## src/rtl/bus_arbiter_pkg.sv

```systemverilog
// ---------------------------------------------------------------------------
// bus_arbiter_pkg
//   Shared constants and types for the system-bus master arbiter:
//   master count and index width, owner index constants, arbiter FSM state
//   encodings, the active-low ENABLE_/DISABLE_ levels and a helper that
//   builds a one-hot active-low grant vector from an owner index.
// ---------------------------------------------------------------------------
package bus_arbiter_pkg;

  // Number of bus masters and width of a master index.
  localparam int BUS_MASTER_CH      = 4;
  localparam int BUS_MASTER_INDEX_W = 2;

  // Master index bus type.
  typedef logic [BUS_MASTER_INDEX_W-1:0] bus_master_index_t;

  // Owner index constants.
  localparam bus_master_index_t BUS_OWNER_MASTER_0 = 2'd0;
  localparam bus_master_index_t BUS_OWNER_MASTER_1 = 2'd1;
  localparam bus_master_index_t BUS_OWNER_MASTER_2 = 2'd2;
  localparam bus_master_index_t BUS_OWNER_MASTER_3 = 2'd3;

  // Arbiter state encodings. Two bits wide so that the unused codes are
  // real, reachable-by-upset values that the FSM default arm recovers from.
  typedef enum logic [1:0] {
    BUS_ARB_IDLE  = 2'b00,
    BUS_ARB_OWNED = 2'b01
  } bus_arb_state_t;

  // Active-low request/grant levels.
  localparam logic ENABLE_  = 1'b0;
  localparam logic DISABLE_ = 1'b1;

  // Active-low grant vector with only the indexed master enabled.
  function automatic logic [BUS_MASTER_CH-1:0] grant_vec(input bus_master_index_t idx);
    logic [BUS_MASTER_CH-1:0] v;
    v      = {BUS_MASTER_CH{DISABLE_}};
    v[idx] = ENABLE_;
    return v;
  endfunction

endpackage

```

## src/rtl/bus_arbiter_if.sv

```systemverilog
// ---------------------------------------------------------------------------
// bus_arbiter_if
//   Request/grant handshake between the four bus masters and the arbiter,
//   plus the arbiter status that the bus master mux consumes.
//
//   m0Req_..m3Req_    active-low bus requests (masters -> arbiter)
//   m0Grnt_..m3Grnt_  active-low registered grants (arbiter -> masters)
//   owner             index of the current owner, valid while busOwned
//   busOwned          high while one grant is asserted
//   holdErr           sticky over-hold flag for the current tenure
//
//   Modports:
//     slave  - arbiter side (takes requests, drives grants/status)
//     master - requester side (drives requests, observes grants/status)
// ---------------------------------------------------------------------------
interface bus_arbiter_if;

  logic m0Req_;
  logic m1Req_;
  logic m2Req_;
  logic m3Req_;

  logic m0Grnt_;
  logic m1Grnt_;
  logic m2Grnt_;
  logic m3Grnt_;

  bus_arbiter_pkg::bus_master_index_t owner;
  logic                               busOwned;
  logic                               holdErr;

  modport slave (
    input  m0Req_, m1Req_, m2Req_, m3Req_,
    output m0Grnt_, m1Grnt_, m2Grnt_, m3Grnt_,
    output owner, busOwned, holdErr
  );

  modport master (
    output m0Req_, m1Req_, m2Req_, m3Req_,
    input  m0Grnt_, m1Grnt_, m2Grnt_, m3Grnt_,
    input  owner, busOwned, holdErr
  );

endinterface

```

## src/rtl/bus_arb_rr_pick.sv

```systemverilog
// ---------------------------------------------------------------------------
// bus_arb_rr_pick
//   Purely combinational round-robin selector. Starting at start_idx and
//   walking upward modulo 4, returns the first master whose active-low
//   request is asserted, optionally skipping one excluded index.
//
//   req_n       4-bit active-low request vector (bit i = master i)
//   start_idx   first index to examine
//   excl_idx    index to ignore when excl_en is high
//   excl_en     enables the exclusion
//   pick_idx    winning index (equals start_idx when nothing is pending)
//   pick_valid  high when some eligible request was found
// ---------------------------------------------------------------------------
module bus_arb_rr_pick
  import bus_arbiter_pkg::*;
(
  input  logic [BUS_MASTER_CH-1:0] req_n,
  input  bus_master_index_t        start_idx,
  input  bus_master_index_t        excl_idx,
  input  logic                     excl_en,
  output bus_master_index_t        pick_idx,
  output logic                     pick_valid
);

  // Candidate at offset gi from the start position, and whether it may win.
  bus_master_index_t        cand_idx [BUS_MASTER_CH];
  logic [BUS_MASTER_CH-1:0] cand_ok;

  genvar gi;
  generate
    for (gi = 0; gi < BUS_MASTER_CH; gi++) begin : g_cand
      // 2-bit addition wraps naturally, giving the modulo-4 walk.
      assign cand_idx[gi] = start_idx + BUS_MASTER_INDEX_W'(gi);
      assign cand_ok[gi]  = (req_n[cand_idx[gi]] == ENABLE_) &&
                            !(excl_en && (cand_idx[gi] == excl_idx));
    end
  endgenerate

  // Scan from the farthest offset down so the nearest eligible one wins.
  always_comb begin
    pick_idx   = start_idx;
    pick_valid = 1'b0;
    for (int i = BUS_MASTER_CH - 1; i >= 0; i--) begin
      if (cand_ok[i]) begin
        pick_idx   = cand_idx[i];
        pick_valid = 1'b1;
      end
    end
  end

endmodule

```

## src/rtl/bus_arbiter.sv

```systemverilog
// ---------------------------------------------------------------------------
// bus_arbiter
//   Round-robin owner arbiter for the shared system bus. Four masters
//   request with active-low Req_ lines; the arbiter returns one registered
//   active-low grant, the current owner index (which steers the master mux
//   driving sAddr to the slave decoder) and a sticky over-hold flag raised
//   when an owner keeps the bus for MAX_HOLD cycles while others wait.
//
//   Ports:
//     clk     system clock, rising-edge active
//     reset_  asynchronous active-low reset
//     bus     bus_arbiter_if.slave: requests in; grants, owner, busOwned,
//             holdErr out (all registered)
//
//   Parameters:
//     MAX_HOLD  owned cycles before holdErr may assert (2..255)
// ---------------------------------------------------------------------------
module bus_arbiter
  import bus_arbiter_pkg::*;
#(
  parameter int MAX_HOLD = 16
)(
  input  logic          clk,
  input  logic          reset_,
  bus_arbiter_if.slave  bus
);

  localparam logic [7:0] HOLD_MAX = 8'(MAX_HOLD);

  // Architectural state.
  bus_arb_state_t           state_reg,      state_next;
  logic [BUS_MASTER_CH-1:0] grnt_reg,       grnt_next;
  bus_master_index_t        owner_reg,      owner_next;
  bus_master_index_t        last_owner_reg, last_owner_next;
  logic                     bus_owned_reg,  bus_owned_next;
  logic                     hold_err_reg,   hold_err_next;
  logic [7:0]               hold_cnt_reg,   hold_cnt_next;

  // Round-robin selection.
  logic [BUS_MASTER_CH-1:0] req_n;
  bus_master_index_t        pick_idx;
  logic                     pick_valid;
  logic [7:0]               hold_cnt_inc;

  assign req_n = {bus.m3Req_, bus.m2Req_, bus.m1Req_, bus.m0Req_};

  // While owned, lastOwner equals owner, so the search starts just after the
  // current owner and the owner itself is excluded: the pick is "the next
  // other requester". In IDLE nobody is excluded.
  bus_arb_rr_pick u_rr_pick (
    .req_n      (req_n),
    .start_idx  (last_owner_reg + 2'd1),
    .excl_idx   (owner_reg),
    .excl_en    (state_reg == BUS_ARB_OWNED),
    .pick_idx   (pick_idx),
    .pick_valid (pick_valid)
  );

  // Saturating tenure counter.
  assign hold_cnt_inc = (hold_cnt_reg >= HOLD_MAX) ? HOLD_MAX : hold_cnt_reg + 8'd1;

  // -------------------------------------------------------------------------
  // State register
  // -------------------------------------------------------------------------
  always_ff @(posedge clk or negedge reset_) begin
    if (!reset_) begin
      state_reg      <= BUS_ARB_IDLE;
      grnt_reg       <= {BUS_MASTER_CH{DISABLE_}};
      owner_reg      <= BUS_OWNER_MASTER_0;
      last_owner_reg <= BUS_OWNER_MASTER_3;  // master 0 first after reset
      bus_owned_reg  <= 1'b0;
      hold_err_reg   <= 1'b0;
      hold_cnt_reg   <= 8'd0;
    end else begin
      state_reg      <= state_next;
      grnt_reg       <= grnt_next;
      owner_reg      <= owner_next;
      last_owner_reg <= last_owner_next;
      bus_owned_reg  <= bus_owned_next;
      hold_err_reg   <= hold_err_next;
      hold_cnt_reg   <= hold_cnt_next;
    end
  end

  // -------------------------------------------------------------------------
  // Next-state logic
  // -------------------------------------------------------------------------
  always_comb begin
    state_next      = state_reg;
    grnt_next       = grnt_reg;
    owner_next      = owner_reg;
    last_owner_next = last_owner_reg;
    bus_owned_next  = bus_owned_reg;
    hold_err_next   = hold_err_reg;
    hold_cnt_next   = hold_cnt_reg;

    case (state_reg)
      BUS_ARB_IDLE: begin
        if (pick_valid) begin
          state_next      = BUS_ARB_OWNED;
          grnt_next       = grant_vec(pick_idx);
          owner_next      = pick_idx;
          last_owner_next = pick_idx;
          bus_owned_next  = 1'b1;
          hold_cnt_next   = 8'd0;
          hold_err_next   = 1'b0;
        end
      end

      BUS_ARB_OWNED: begin
        if (req_n[owner_reg] == ENABLE_) begin
          // Owner keeps the bus; never preempted. Flag only when someone
          // else is actually waiting once the limit is reached.
          hold_cnt_next = hold_cnt_inc;
          if ((hold_cnt_inc == HOLD_MAX) && pick_valid)
            hold_err_next = 1'b1;
        end else if (pick_valid) begin
          // Direct handover: old grant drops and new grant rises together.
          grnt_next       = grant_vec(pick_idx);
          owner_next      = pick_idx;
          last_owner_next = pick_idx;
          hold_cnt_next   = 8'd0;
          hold_err_next   = 1'b0;
        end else begin
          // Release with nobody waiting; owner keeps its last value.
          state_next     = BUS_ARB_IDLE;
          grnt_next      = {BUS_MASTER_CH{DISABLE_}};
          bus_owned_next = 1'b0;
          hold_cnt_next  = 8'd0;
          hold_err_next  = 1'b0;
        end
      end

      default: begin
        state_next     = BUS_ARB_IDLE;
        grnt_next      = {BUS_MASTER_CH{DISABLE_}};
        bus_owned_next = 1'b0;
        hold_cnt_next  = 8'd0;
        hold_err_next  = 1'b0;
      end
    endcase
  end

  // -------------------------------------------------------------------------
  // Outputs: straight from registers, no request-to-grant combinational path
  // -------------------------------------------------------------------------
  always_comb begin
    bus.m0Grnt_  = grnt_reg[0];
    bus.m1Grnt_  = grnt_reg[1];
    bus.m2Grnt_  = grnt_reg[2];
    bus.m3Grnt_  = grnt_reg[3];
    bus.owner    = owner_reg;
    bus.busOwned = bus_owned_reg;
    bus.holdErr  = hold_err_reg;
  end

endmodule

```

## src/flat_wrapper.sv

```systemverilog
// flat-port wrapper written by rule: the top's interface ports become plain ports
module bus_arbiter_flat import bus_arbiter_pkg::*;
#(
  parameter int MAX_HOLD = 16
)
  (clk, reset_, bus_m0Req_, bus_m1Req_, bus_m2Req_, bus_m3Req_, bus_m0Grnt_, bus_m1Grnt_, bus_m2Grnt_, bus_m3Grnt_, bus_owner, bus_busOwned, bus_holdErr);
  bus_arbiter_if bus_i ();
  input  logic clk;
  input  logic reset_;
  input wire logic [$bits(bus_i.m0Req_)-1:0] bus_m0Req_;
  input wire logic [$bits(bus_i.m1Req_)-1:0] bus_m1Req_;
  input wire logic [$bits(bus_i.m2Req_)-1:0] bus_m2Req_;
  input wire logic [$bits(bus_i.m3Req_)-1:0] bus_m3Req_;
  output wire logic [$bits(bus_i.m0Grnt_)-1:0] bus_m0Grnt_;
  output wire logic [$bits(bus_i.m1Grnt_)-1:0] bus_m1Grnt_;
  output wire logic [$bits(bus_i.m2Grnt_)-1:0] bus_m2Grnt_;
  output wire logic [$bits(bus_i.m3Grnt_)-1:0] bus_m3Grnt_;
  output wire logic [$bits(bus_i.owner)-1:0] bus_owner;
  output wire logic [$bits(bus_i.busOwned)-1:0] bus_busOwned;
  output wire logic [$bits(bus_i.holdErr)-1:0] bus_holdErr;
  assign bus_i.m0Req_ = bus_m0Req_;
  assign bus_i.m1Req_ = bus_m1Req_;
  assign bus_i.m2Req_ = bus_m2Req_;
  assign bus_i.m3Req_ = bus_m3Req_;
  assign bus_m0Grnt_ = bus_i.m0Grnt_;
  assign bus_m1Grnt_ = bus_i.m1Grnt_;
  assign bus_m2Grnt_ = bus_i.m2Grnt_;
  assign bus_m3Grnt_ = bus_i.m3Grnt_;
  assign bus_owner = bus_i.owner;
  assign bus_busOwned = bus_i.busOwned;
  assign bus_holdErr = bus_i.holdErr;
  bus_arbiter #(.MAX_HOLD(MAX_HOLD)) u_core (.clk(clk), .reset_(reset_), .bus(bus_i));
endmodule
```

## config.mk

```make
export PLATFORM = ihp-sg13g2
export DESIGN_NAME = bus_arbiter_flat
export DESIGN_NICKNAME = d
export VERILOG_FILES = /design/src/rtl/bus_arbiter_pkg.sv /design/src/rtl/bus_arbiter_if.sv /design/src/rtl/bus_arb_rr_pick.sv /design/src/rtl/bus_arbiter.sv /design/src/flat_wrapper.sv
export SDC_FILE = /design/constraint.sdc
export NUM_CORES = 1
export LEC_CHECK = 0
export BUFFER_PORTS_ARGS = -buffer_cell sg13g2_buf_2
export CORE_AREA = 30 30 93 96
export DETAILED_ROUTE_END_ITERATION = 10
export DIE_AREA = 0 0 123 126
export PLACE_DENSITY = 0.66
export SYNTH_ARGS = -nofsm -noshare
export SYNTH_HDL_FRONTEND = slang
export SYNTH_SLANG_ARGS = --single-unit
```

## constraint.sdc

```tcl
create_clock -name clk -period 3.55 [get_ports clk]
set_input_delay 0.71 -clock clk [delete_from_list [all_inputs] [get_ports clk]]
set_output_delay 0.71 -clock clk [all_outputs]
set_load 0.01 [all_outputs]
```

==> results of run 1 <==
[path summary, 6_finish.rpt]
check | to | slack [ns] | startpoint
min in group asynchronous | u_core.hold_cnt_reg[2] | 0.78 | reset_
max in group asynchronous | u_core.last_owner_reg[0] | 2.47 | reset_
max | u_core.grnt_reg[0] | 1.65 | u_core.last_owner_reg[1]
min reg2reg | u_core.grnt_reg[3] | 0.28 | u_core.grnt_reg[3]
min | u_core.grnt_reg[3] | 0.28 | u_core.grnt_reg[3]
max reg2reg | u_core.grnt_reg[0] | 1.65 | u_core.last_owner_reg[1]
[cell families after synthesis]
| logic type | after synthesis | synth area share |
|---|---|---|
| AO/OA/AOI/OAI | 28 | 0.167 |
| flip-flops | 15 | 0.418 |
| buffers and inverters | 10 | 0.0372 |
| AND/OR/NAND/NOR | 38 | 0.203 |
| XOR/XNOR | 6 | 0.0495 |
| multiplexers | 11 | 0.125 |
[critical path, delay by kind of cell (launching register included)]
kind / cells / cell delay [ns]
DFF: 1 / 0.23
AOI/OAI and AO/OA: 3 / 0.66
muxes: 1 / 0.21
xor gates and xnor gates: 2 / 0.40
and+or+nand+nor: 1 / 0.10
buffers and inverters: 1 / 0.18
[final cells by class]
| class | count | area share |
|---|---|---|
| multi-input combinational | 83 | 0.495 |
| inverter | 8 | 0.0225 |
| sequential | 15 | 0.380 |
| timing repair buffer | 17 | 0.0760 |
| clock buffer | 5 | 0.0235 |
| clock inverter | 1 | 0.00281 |
[per-stage QoR]
stage                     instances  cell area [um^2]
after floorplan                 108              1760
after global placement          123              1880
after detailed placement        123              1880
after CTS                       129              1930
after global routing            129              1930
final                           129              1930
[placed cells by master, fill, tap and decap left out, types with 4 or more instances in the layout]
cell / count
buf_2: 18
dfrbpq_1: 15
o21ai_1: 12
mux2_1: 10
inv_1: 9
nand2_1: 7
a21oi_1: 6
nand2b_1: 5
nor2_1: 5
and2_1: 5
nor2b_1: 4
a221oi_1: 4
a21o_1: 4
buf_1: 4
[layer usage]
metal	global-route usage	share of wire	wire (um)
Metal3	0.0389	0.35	1120
Metal4	0	0.014	46
Metal2	0.0846	0.64	2050
Metal5	0	0	0
==> qor.csv, run 1 <==
stage,metric,value,unit
clock_network,TritonCTS clock tree,built,
logic_synthesis,Synth Area per Inst,16.3,um^2
outcome,status,"finished, final reports clean",
detailed_routing,DRC viols,0,
detailed_routing,drt wl/cell,24.9,um
logic_synthesis,Synth top area share,0.418,
global_routing,largest net degree at the start of global routing,9,
clock_network,maximum root-to-sink buffer count,2,
global_routing,total global routing overflow,0,
die,I/O pins,14,
sta,Slew headroom,0.850,
placement,RePlAce Congestion,0.469,
global_routing,vias in the first global route,884,
setup_path,worst setup path class,flip-flop to flip-flop,
logic_synthesis,Cells after Synth,108,
sta,Least-Margin Pin Slew,0.377,ns
detailed_routing,drt first pass iters,5,
placement,hpwl dp,2580,um
die,Initial Utilization,0.438,
final_layout,final core occ,0.482,
clock_network,Setup Buffers After CTS,0,
detailed_routing,Via Count,837,
logic_synthesis,"Top FF cell, synth",dfrbpq_1,
final_layout,fillers,252,
logic_synthesis,most common cell in the netlist,dfrbpq_1,
sta,crit share post-route,0.536,
clock_network,CTS Hold Bufs,0,
detailed_routing,WL final,3210,um
sta,final hold violation count,0,
sta,setup violators final,0,
clock_network,clock transition at the registers of the reported paths,0.05,ns
sta,RSZ-0062 raised after global routing,false,
logic_synthesis,Post-Syn Nets,114,
die,die width,123,um
placement,setup slack after placement,1.51,ns
final_layout,register area,735,um^2
logic_synthesis,Yosys top cell by area,dfrbpq_1,
min_path,Hold Path Depth,2,
sta,hold_ws,0.284,ns
final_layout,n_diodes,0,
logic_synthesis,Post-Syn Area,0.00176,mm^2
detailed_routing,detailed-route vias per instance,6.49,
global_routing,total global-route track usage,0.0294,
detailed_routing,final antenna-violating net count,0,
final_layout,footprint of the multi-input gates,958,um^2
sta,Worst Skew,0.00380,ns
clock_network,Worst-Skew Late Latency,0.18,ns
setup_path,crit path max fanout,6,
logic_synthesis,Synth top cells by count,"dfrbpq_1 (15), o21ai_1 (12), mux2_1 (10)",
setup_path,Worst EP required,3.61,ns
setup_path,CP endpoint kind,flip-flop,
sta,pins over their slew limit,0,
final_layout,Layout area overhead,10.0,%
final_layout,max reg flops,5,
job,max cap viols,0,
logic_synthesis,YS warnings,1,
setup_path,"Arr. time, crit path",1.97,ns
clock_network,H-tree depth,2,
clock_network,CTS root buf,buf_2,
setup_path,Reg2Reg Depth,8,
setup_path,CP cell instances,"buf_1, xnor2_1, mux2_1, a221oi_1, nor3_1, o21ai_1, xor2_1, a21o_1",
global_routing,first-pass GRT wire length,5210,um
setup_path,Worst setup SP type,flip-flop,
clock_network,Num CTS Buffers,5,
clock_network,CTS resizes,0,
die,die height,126,um
final_layout,share of layout cells above drive strength 1,0.155,
clock_network,sinks on the clock net,15,
sta,Tmin final,1.90,ns
logic_synthesis,Yosys reg bits,15,
global_routing,initial antenna violation count,0,
logic_synthesis,Synth cell types,27,
logic_synthesis,dominant cells by area after synthesis,"dfrbpq_1 (42%), mux2_1 (10%), o21ai_1 (6.2%), a221oi_1 (3.3%), a21oi_1 (3.1%)",
die,Tap Cells,0,
die,area of the core,0.00401,mm^2
sta,max-fanout violation count,0,
final_layout,nets,136,
die,FP Rows,17,
die,die area,0.0155,mm^2
placement,# port buffers,13,
logic_synthesis,post-synthesis sequential area ratio,0.418,
detailed_routing,initial DRC count,23,
min_path,worst min-delay path class,flip-flop to flip-flop,
sta,final worst setup slack,1.65,ns
sta,Post-Route Setup TNS,0,ns
sta,FMAX,0.525,GHz
setup_path,CP peak stage delay,0.33,ns
setup_path,Critical-path top delay cell,a221oi_1,
Power of run 1 is left out: the tool's default activity adds up to more than one toggle a clock period on the data nets, which glitch-free logic cannot reach.
==> run 2, diff against run 1 <==
- PLACE_DENSITY: 0.66 -> 0.69
- clock period: 3.55 -> 1.55 ns (I/O delays scaled with it)
==> run 2 against run 1 <==
Against the previous run: the run now ends with setup timing unresolved; wire length grew 4.8%; sequential share of layout area is 2.4 points lower; flip-flop and latch count unchanged; critical endpoint unchanged; global-route usage hardly changed; via count up 3.8%; critical path depth unchanged.
==> qor.csv, run 2 (synthesized netlist as in run 1, its figures left out) <==
stage,metric,value,unit,change
die,Initial Utilization,0.438,,unchanged
setup_path,Worst EP required,1.62,ns,was 3.61 ns
die,Tap Cells,0,,unchanged
sta,crit share post-route,1.01,,was 0.536
global_routing,total global routing overflow,0,,unchanged
clock_network,Worst-Skew Late Latency,0.18,ns,about the same
outcome,status,"complete, but fails checks",,"was finished, final reports clean"
final_layout,n_diodes,0,,unchanged
clock_network,maximum root-to-sink buffer count,2,,unchanged
final_layout,footprint of the multi-input gates,969,um^2,was 958 um^2
sta,Post-Route Setup TNS,-0.0446,ns,was 0 ns
clock_network,H-tree depth,2,,unchanged
setup_path,CP peak stage delay,0.23,ns,was 0.33 ns
clock_network,Num CTS Buffers,5,,unchanged
setup_path,worst setup path class,flip-flop to flip-flop,,unchanged
die,I/O pins,14,,unchanged
setup_path,Critical-path top delay cell,a221oi_1,,unchanged
final_layout,max reg flops,5,,unchanged
setup_path,CP endpoint kind,flip-flop,,unchanged
sta,pins over their slew limit,0,,unchanged
placement,hpwl dp,2530,um,was 2580 um
detailed_routing,detailed-route vias per instance,5.99,,was 6.49
placement,# port buffers,13,,unchanged
detailed_routing,initial DRC count,32,,was 23
sta,final worst setup slack,-0.0166,ns,was 1.65 ns
detailed_routing,WL final,3360,um,was 3210 um
sta,max-fanout violation count,0,,unchanged
global_routing,vias in the first global route,840,,was 884
setup_path,crit path max fanout,4,,was 6
sta,FMAX,0.638,GHz,was 0.525 GHz
final_layout,share of layout cells above drive strength 1,0.214,,was 0.155
sta,Slew headroom,0.902,,was 0.850
setup_path,"Arr. time, crit path",1.64,ns,was 1.97 ns
job,max cap viols,0,,unchanged
global_routing,initial antenna violation count,0,,unchanged
final_layout,Layout area overhead,18.2,%,was 10.0%
global_routing,first-pass GRT wire length,5180,um,was 5210 um
die,FP Rows,17,,unchanged
final_layout,fillers,242,,was 252
detailed_routing,drt first pass iters,4,,was 5
clock_network,CTS root buf,buf_2,,unchanged
detailed_routing,final antenna-violating net count,0,,unchanged
global_routing,largest net degree at the start of global routing,9,,unchanged
sta,setup violators final,3,,was 0
final_layout,nets,152,,was 136
final_layout,most frequent cells in the layout,"buf_2 (24), buf_1 (14), o21ai_1 (12), dfrbpq_1 (12), mux2_1 (10)",,"was buf_2 (18), dfrbpq_1 (15), o21ai_1 (12)"
clock_network,clock transition at the registers of the reported paths,0.05,ns,about the same
die,die area,0.0155,mm^2,unchanged
min_path,worst min-delay path class,flip-flop to flip-flop,,unchanged
final_layout,"commonest non-fill, non-tap cell in the layout",buf_2,,unchanged
setup_path,CP most frequent cell,a221oi_1,,
die,die height,126,um,unchanged
die,area of the core,0.00401,mm^2,unchanged
sta,final hold violation count,0,,unchanged
placement,RePlAce Congestion,0.495,,was 0.469
sta,Worst Skew,0.00431,ns,was 0.00380 ns
clock_network,CTS Hold Bufs,0,,unchanged
setup_path,"CP delay by family, top",compound AO/OA/AOI/OAI gates,,unchanged
setup_path,CP cell instances,"xnor2_1, mux2_1, a221oi_1, buf_2, or4_1, a221oi_1, nor3_2, a21o_1",,"was buf_1, xnor2_1, mux2_1, a221oi_1, nor3_1, o21ai_1, xor2_1, a21o_1"
detailed_routing,Via Count,869,,was 837
setup_path,Worst Path Buf+Inv,1,,unchanged
clock_network,TritonCTS clock tree,built,,unchanged
global_routing,total global-route track usage,0.0296,,was 0.0294
clock_network,sinks on the clock net,15,,unchanged
sta,Least-Margin Pin Slew,0.246,ns,was 0.377 ns
final_layout,register area,740,um^2,was 735 um^2
sta,RSZ-0062 raised after global routing,true,,was false
die,die width,123,um,unchanged
detailed_routing,DRC viols,0,,unchanged
sta,Tmin final,1.57,ns,was 1.90 ns
setup_path,reg2reg setup slack,-0.02,ns,was 1.65 ns
setup_path,Worst setup SP type,flip-flop,,unchanged
outcome,failing checks,setup timing,,
detailed_routing,drt wl/cell,23.2,um,was 24.9 um
run 2: cell count changes in the layout (fill, tap and decap cells not counted):
cell,before,now
nor3_1,3,2
nor2b_2,0,1
dfrbpq_2,0,3
nor2b_1,4,3
nor3_2,1,2
buf_1,4,14
dfrbpq_1,15,12
buf_2,18,24
run 2: tightest hold or removal path: stages (launching register included):
cell,delay [ns]
dfrbpq_1,0.18
nand2_1,0.04
o21ai_1,0.04
run 2: layout make-up:
class | instances | share of cell area
inverters | 8 | 0.0210
clock buffers | 5 | 0.0218
flip-flops and latches | 15 | 0.356
multi-input cells | 83 | 0.466
clock inverters | 1 | 0.00262
repair buffers | 33 | 0.132
run 2: path summary, 6_finish.rpt:
kind                                          startpoint                     end  cells past startpoint
worst max-delay path            u_core.last_owner_reg[1]      u_core.grnt_reg[0]                      8
worst min-delay path                  u_core.grnt_reg[3]      u_core.grnt_reg[3]                      2
worst max register to register  u_core.last_owner_reg[1]      u_core.grnt_reg[0]                      8
worst min register to register        u_core.grnt_reg[3]      u_core.grnt_reg[3]                      2
max in group asynchronous                         reset_  u_core.hold_cnt_reg[1]                      2
min in group asynchronous                         reset_      u_core.bus.holdErr                      1
run 2: metrics by stage:
stage	hold WS, ns	util	cells	worst slack (ns)	area (um^2)
after global routing	0.319	0.518	145	-0.0747	2080
after detailed placement	0.277	0.490	134	-0.0240	1970
after CTS	0.297	0.510	143	0.00367	2040
after floorplan	0.263	-	108	0.0278	1760
after global placement	0.276	0.490	134	0.00202	1970
final	0.292	0.518	145	-0.0166	2080
run 2: layer usage:
layer   track usage  part of all wire  wire length (um)
Metal2       0.0834              0.62              2090
Metal3       0.0405              0.36              1220
Metal4            0             0.015                51
Metal5            0                 0                 0
run 2: repair_timing:
| item | in CTS | in global routing |
|---|---|---|
| pin swaps | 5 | 9 |
| endpoints found under the hold margin | 0 | 0 |
| gates resized for setup | 3 | 6 |
| setup endpoints to repair | 6 | 11 |
| setup buffers | 3 | 2 |
Power of run 2 is left out for the same reason.
==> run 3, diff against run 2 <==
- PLACE_DENSITY: 0.69 -> 0.72
- SYNTH_HIERARCHICAL: unset -> 1
==> run 3 against run 2 <==
Against the previous run: the flow still finishes with violations (setup timing); count of clock-buffer cells in the layout grew 2; register-to-register slack lost 0.02 ns; core utilization grew 0.86 points; die area is the same; sequential share of layout area shrank 0.67 points; via count grew 10%; setup slack lost 0.021 ns; clock skew grew 0.00091 ns; flip-flop and latch count is the same; fmax shrank 1.3%; area after synthesis grew 7.2%; critical endpoint is now u_core/grnt_reg[0]; highest routed layer unchanged.
==> qor.csv, run 3 <==
stage,metric,value,unit,change
setup_path,crit path max fanout,8,,was 4
final_layout,nets,159,,was 152
sta,hold_ws,0.295,ns,was 0.292 ns
min_path,worst min-delay path class,flip-flop to flip-flop,,unchanged
setup_path,Worst setup SP type,flip-flop,,unchanged
clock_network,TritonCTS clock tree,built,,unchanged
setup_path,Setup crit start,u_core/last_owner_reg[1],,was u_core.last_owner_reg[1]
min_path,beginning of the worst hold path,u_core/bus.holdErr,,was u_core.grnt_reg[3]
sta,RSZ-0062 raised after global routing,true,,unchanged
final_layout,Layout area overhead,12.0,%,was 18.2%
final_layout,share of layout cells above drive strength 1,0.240,,was 0.214
sta,FMAX,0.630,GHz,was 0.638 GHz
detailed_routing,Highest Signal Layer,Metal4,,unchanged
setup_path,Worst EP required,1.61,ns,was 1.62 ns
global_routing,total global-route track usage,0.0315,,was 0.0296
logic_synthesis,most common cell in the netlist,dfrbpq_1,,unchanged
logic_synthesis,dominant cells by area after synthesis,"dfrbpq_1 (39%), mux2_1 (4.8%), o21ai_1 (4.8%), nand4_1 (4.6%), nand2_1 (4.2%)",,"was dfrbpq_1 (42%), mux2_1 (10%), o21ai_1 (6.2%), a221oi_1 (3.3%), a21oi_1 (3.1%)"
outcome,status,"complete, but fails checks",,unchanged
logic_synthesis,Post-Syn Nets,126,,was 114
detailed_routing,DRC viols,0,,unchanged
global_routing,vias in the first global route,893,,was 840
clock_network,maximum root-to-sink buffer count,2,,unchanged
final_layout,max reg flops,5,,unchanged
sta,pins over their slew limit,0,,unchanged
logic_synthesis,"Top FF cell, synth",dfrbpq_1,,unchanged
die,Tap Cells,0,,unchanged
outcome,failing checks,setup timing,,unchanged
global_routing,largest net degree at the start of global routing,9,,unchanged
detailed_routing,WL final,3530,um,was 3360 um
global_routing,total global routing overflow,0,,unchanged
final_layout,"commonest non-fill, non-tap cell in the layout",buf_2,,unchanged
final_layout,n_diodes,0,,unchanged
sta,Tmin final,1.59,ns,was 1.57 ns
sta,crit share post-route,1.02,,was 1.01
logic_synthesis,Synth cell types,29,,was 27
global_routing,first-pass GRT wire length,5520,um,was 5180 um
setup_path,CP endpoint kind,flip-flop,,unchanged
clock_network,H-tree depth,2,,unchanged
die,die area,0.0155,mm^2,unchanged
logic_synthesis,Post-Syn Area,0.00189,mm^2,was 0.00176 mm^2
sta,Post-Route Setup TNS,-0.114,ns,was -0.0446 ns
detailed_routing,Metal3 wire length,1150,um,was 1220 um
sta,final hold violation count,0,,unchanged
logic_synthesis,Yosys top cell by area,dfrbpq_1,,unchanged
clock_network,Num CTS Buffers,5,,unchanged
sta,Least-Margin Pin Slew,0.271,ns,was 0.246 ns
setup_path,"Arr. time, crit path",1.64,ns,about the same
detailed_routing,Metal4 WL,135,um,was 51 um
detailed_routing,detailed-route vias per instance,6.23,,was 5.99
detailed_routing,initial DRC count,75,,was 32
detailed_routing,Via Count,959,,was 869
setup_path,worst setup path class,flip-flop to flip-flop,,unchanged
logic_synthesis,Synth Area per Inst,15.7,um^2,was 16.3 um^2
logic_synthesis,Yosys reg bits,15,,unchanged
logic_synthesis,Synth top cells by count,"dfrbpq_1 (15), nand2_1 (11), o21ai_1 (10)",,"was dfrbpq_1 (15), o21ai_1 (12), mux2_1 (10)"
sta,Slew headroom,0.892,,was 0.902
placement,RePlAce Congestion,0.463,,was 0.495
logic_synthesis,post-synthesis sequential area ratio,0.390,,was 0.418
job,max cap viols,0,,unchanged
clock_network,Worst-Skew Late Latency,0.18,ns,about the same
detailed_routing,WL Metal2,2240,um,was 2090 um
die,FP Rows,17,,unchanged
final_layout,most frequent cells in the layout,"buf_2 (23), buf_1 (15), dfrbpq_1 (13)",,"was buf_2 (24), buf_1 (14), o21ai_1 (12), dfrbpq_1 (12), mux2_1 (10)"
die,die width,123,um,unchanged
global_routing,initial antenna violation count,0,,unchanged
clock_network,CTS root buf,buf_2,,unchanged
logic_synthesis,YS warnings,5,,was 1
die,Initial Utilization,0.470,,was 0.438
sta,setup violators final,5,,was 3
die,area of the core,0.00401,mm^2,unchanged
placement,dpl cells,141,,was 134
sta,Worst Skew,0.00522,ns,was 0.00431 ns
detailed_routing,drt wl/cell,22.9,um,was 23.2 um
die,I/O pins,14,,unchanged
final_layout,Layout Cells excl Fill,154,,was 145
sta,final worst setup slack,-0.0374,ns,was -0.0166 ns
setup_path,RR Startpoint,u_core/last_owner_reg[1],,was u_core.last_owner_reg[1]
detailed_routing,drt first pass iters,4,,unchanged
die,die height,126,um,unchanged
placement,# port buffers,13,,unchanged
clock_network,clock transition at the registers of the reported paths,0.05,ns,about the same
clock_network,sinks on the clock net,15,,unchanged
sta,max-fanout violation count,0,,unchanged
detailed_routing,final antenna-violating net count,0,,unchanged
logic_synthesis,Cells after Synth,120,,was 108
clock_network,CTS Hold Bufs,0,,unchanged
logic_synthesis,Synth top area share,0.390,,was 0.418
placement,hpwl dp,2750,um,was 2530 um
final_layout,fillers,249,,was 242
-- run 3: changes by cell type after synthesis, sizes merged, moves of 3 or more --
cell / change
nand4: +7
nand3: +5
a21o: +4
buf: +4
nand2: +4
a221oi: -3
nor3: -3
-- run 3: cell type report --
cell class	instances	area, um^2	share of cell area
multi-input combinational	90	978	0.463
clock buffer	7	59.9	0.0284
inverter	9	49.0	0.0232
clock inverter	1	5.44	0.00258
sequential	15	738	0.350
timing repair buffer	32	281	0.133
-- run 3: cells by family after synthesis --
logic type                share of synthesized area
muxes                                        0.0799
and+or+nand+nor                               0.237
DFF                                           0.390
xor gates and xnor gates                     0.0385
AOI/OAI and AO/OA                             0.159
buffers and inverters                        0.0963
-- run 3: per-stage QoR --
step / setup WS, ns / util / area (um^2)
final: -0.0374 / 0.527 / 2110
after global routing: -0.120 / 0.527 / 2110
after CTS: -0.00154 / 0.516 / 2070
after detailed placement: -0.0349 / 0.497 / 1990
after global placement: -0.00615 / 0.497 / 1990
after floorplan: -0.0222 / - / 1890
-- run 3: path summary, 6_finish.rpt --
check                      slack (ns)  cells past startpoint                      to
max                             -0.04                     12      u_core/grnt_reg[0]
min                              0.30                      2      u_core/bus.holdErr
max reg2reg                     -0.04                     12      u_core/grnt_reg[0]
min reg2reg                      0.30                      2      u_core/bus.holdErr
max in group asynchronous        0.89                      2     u_core/bus.busOwned
min in group asynchronous        0.37                      1  u_core/hold_cnt_reg[2]
-- run 3: repair_timing --
action                     CTS  global route
setup endpoints to repair    6            12
setup buffers                1             4
pin swaps                    4            10
resized for setup            1             5
-- run 3: critical path, stage by stage, from the launching register on --
cell,delay (ns)
dfrbpq_2,0.20
xor2_1,0.13
buf_8,0.11
xnor2_1,0.16
buf_1,0.13
mux2_1,0.17
a22oi_1,0.10
a21oi_1,0.05
a21o_1,0.12
buf_2,0.09
nor2_2,0.05
nand4_1,0.10
o21ai_1,0.05
-- run 3: layer usage --
metal	up-vias	GRT usage
Metal5	-	0
Metal4	0	0.000299
Metal3	37	0.0369
Metal2	426	0.0968
Metal1	496	-
Power of run 3 is left out for the same reason.
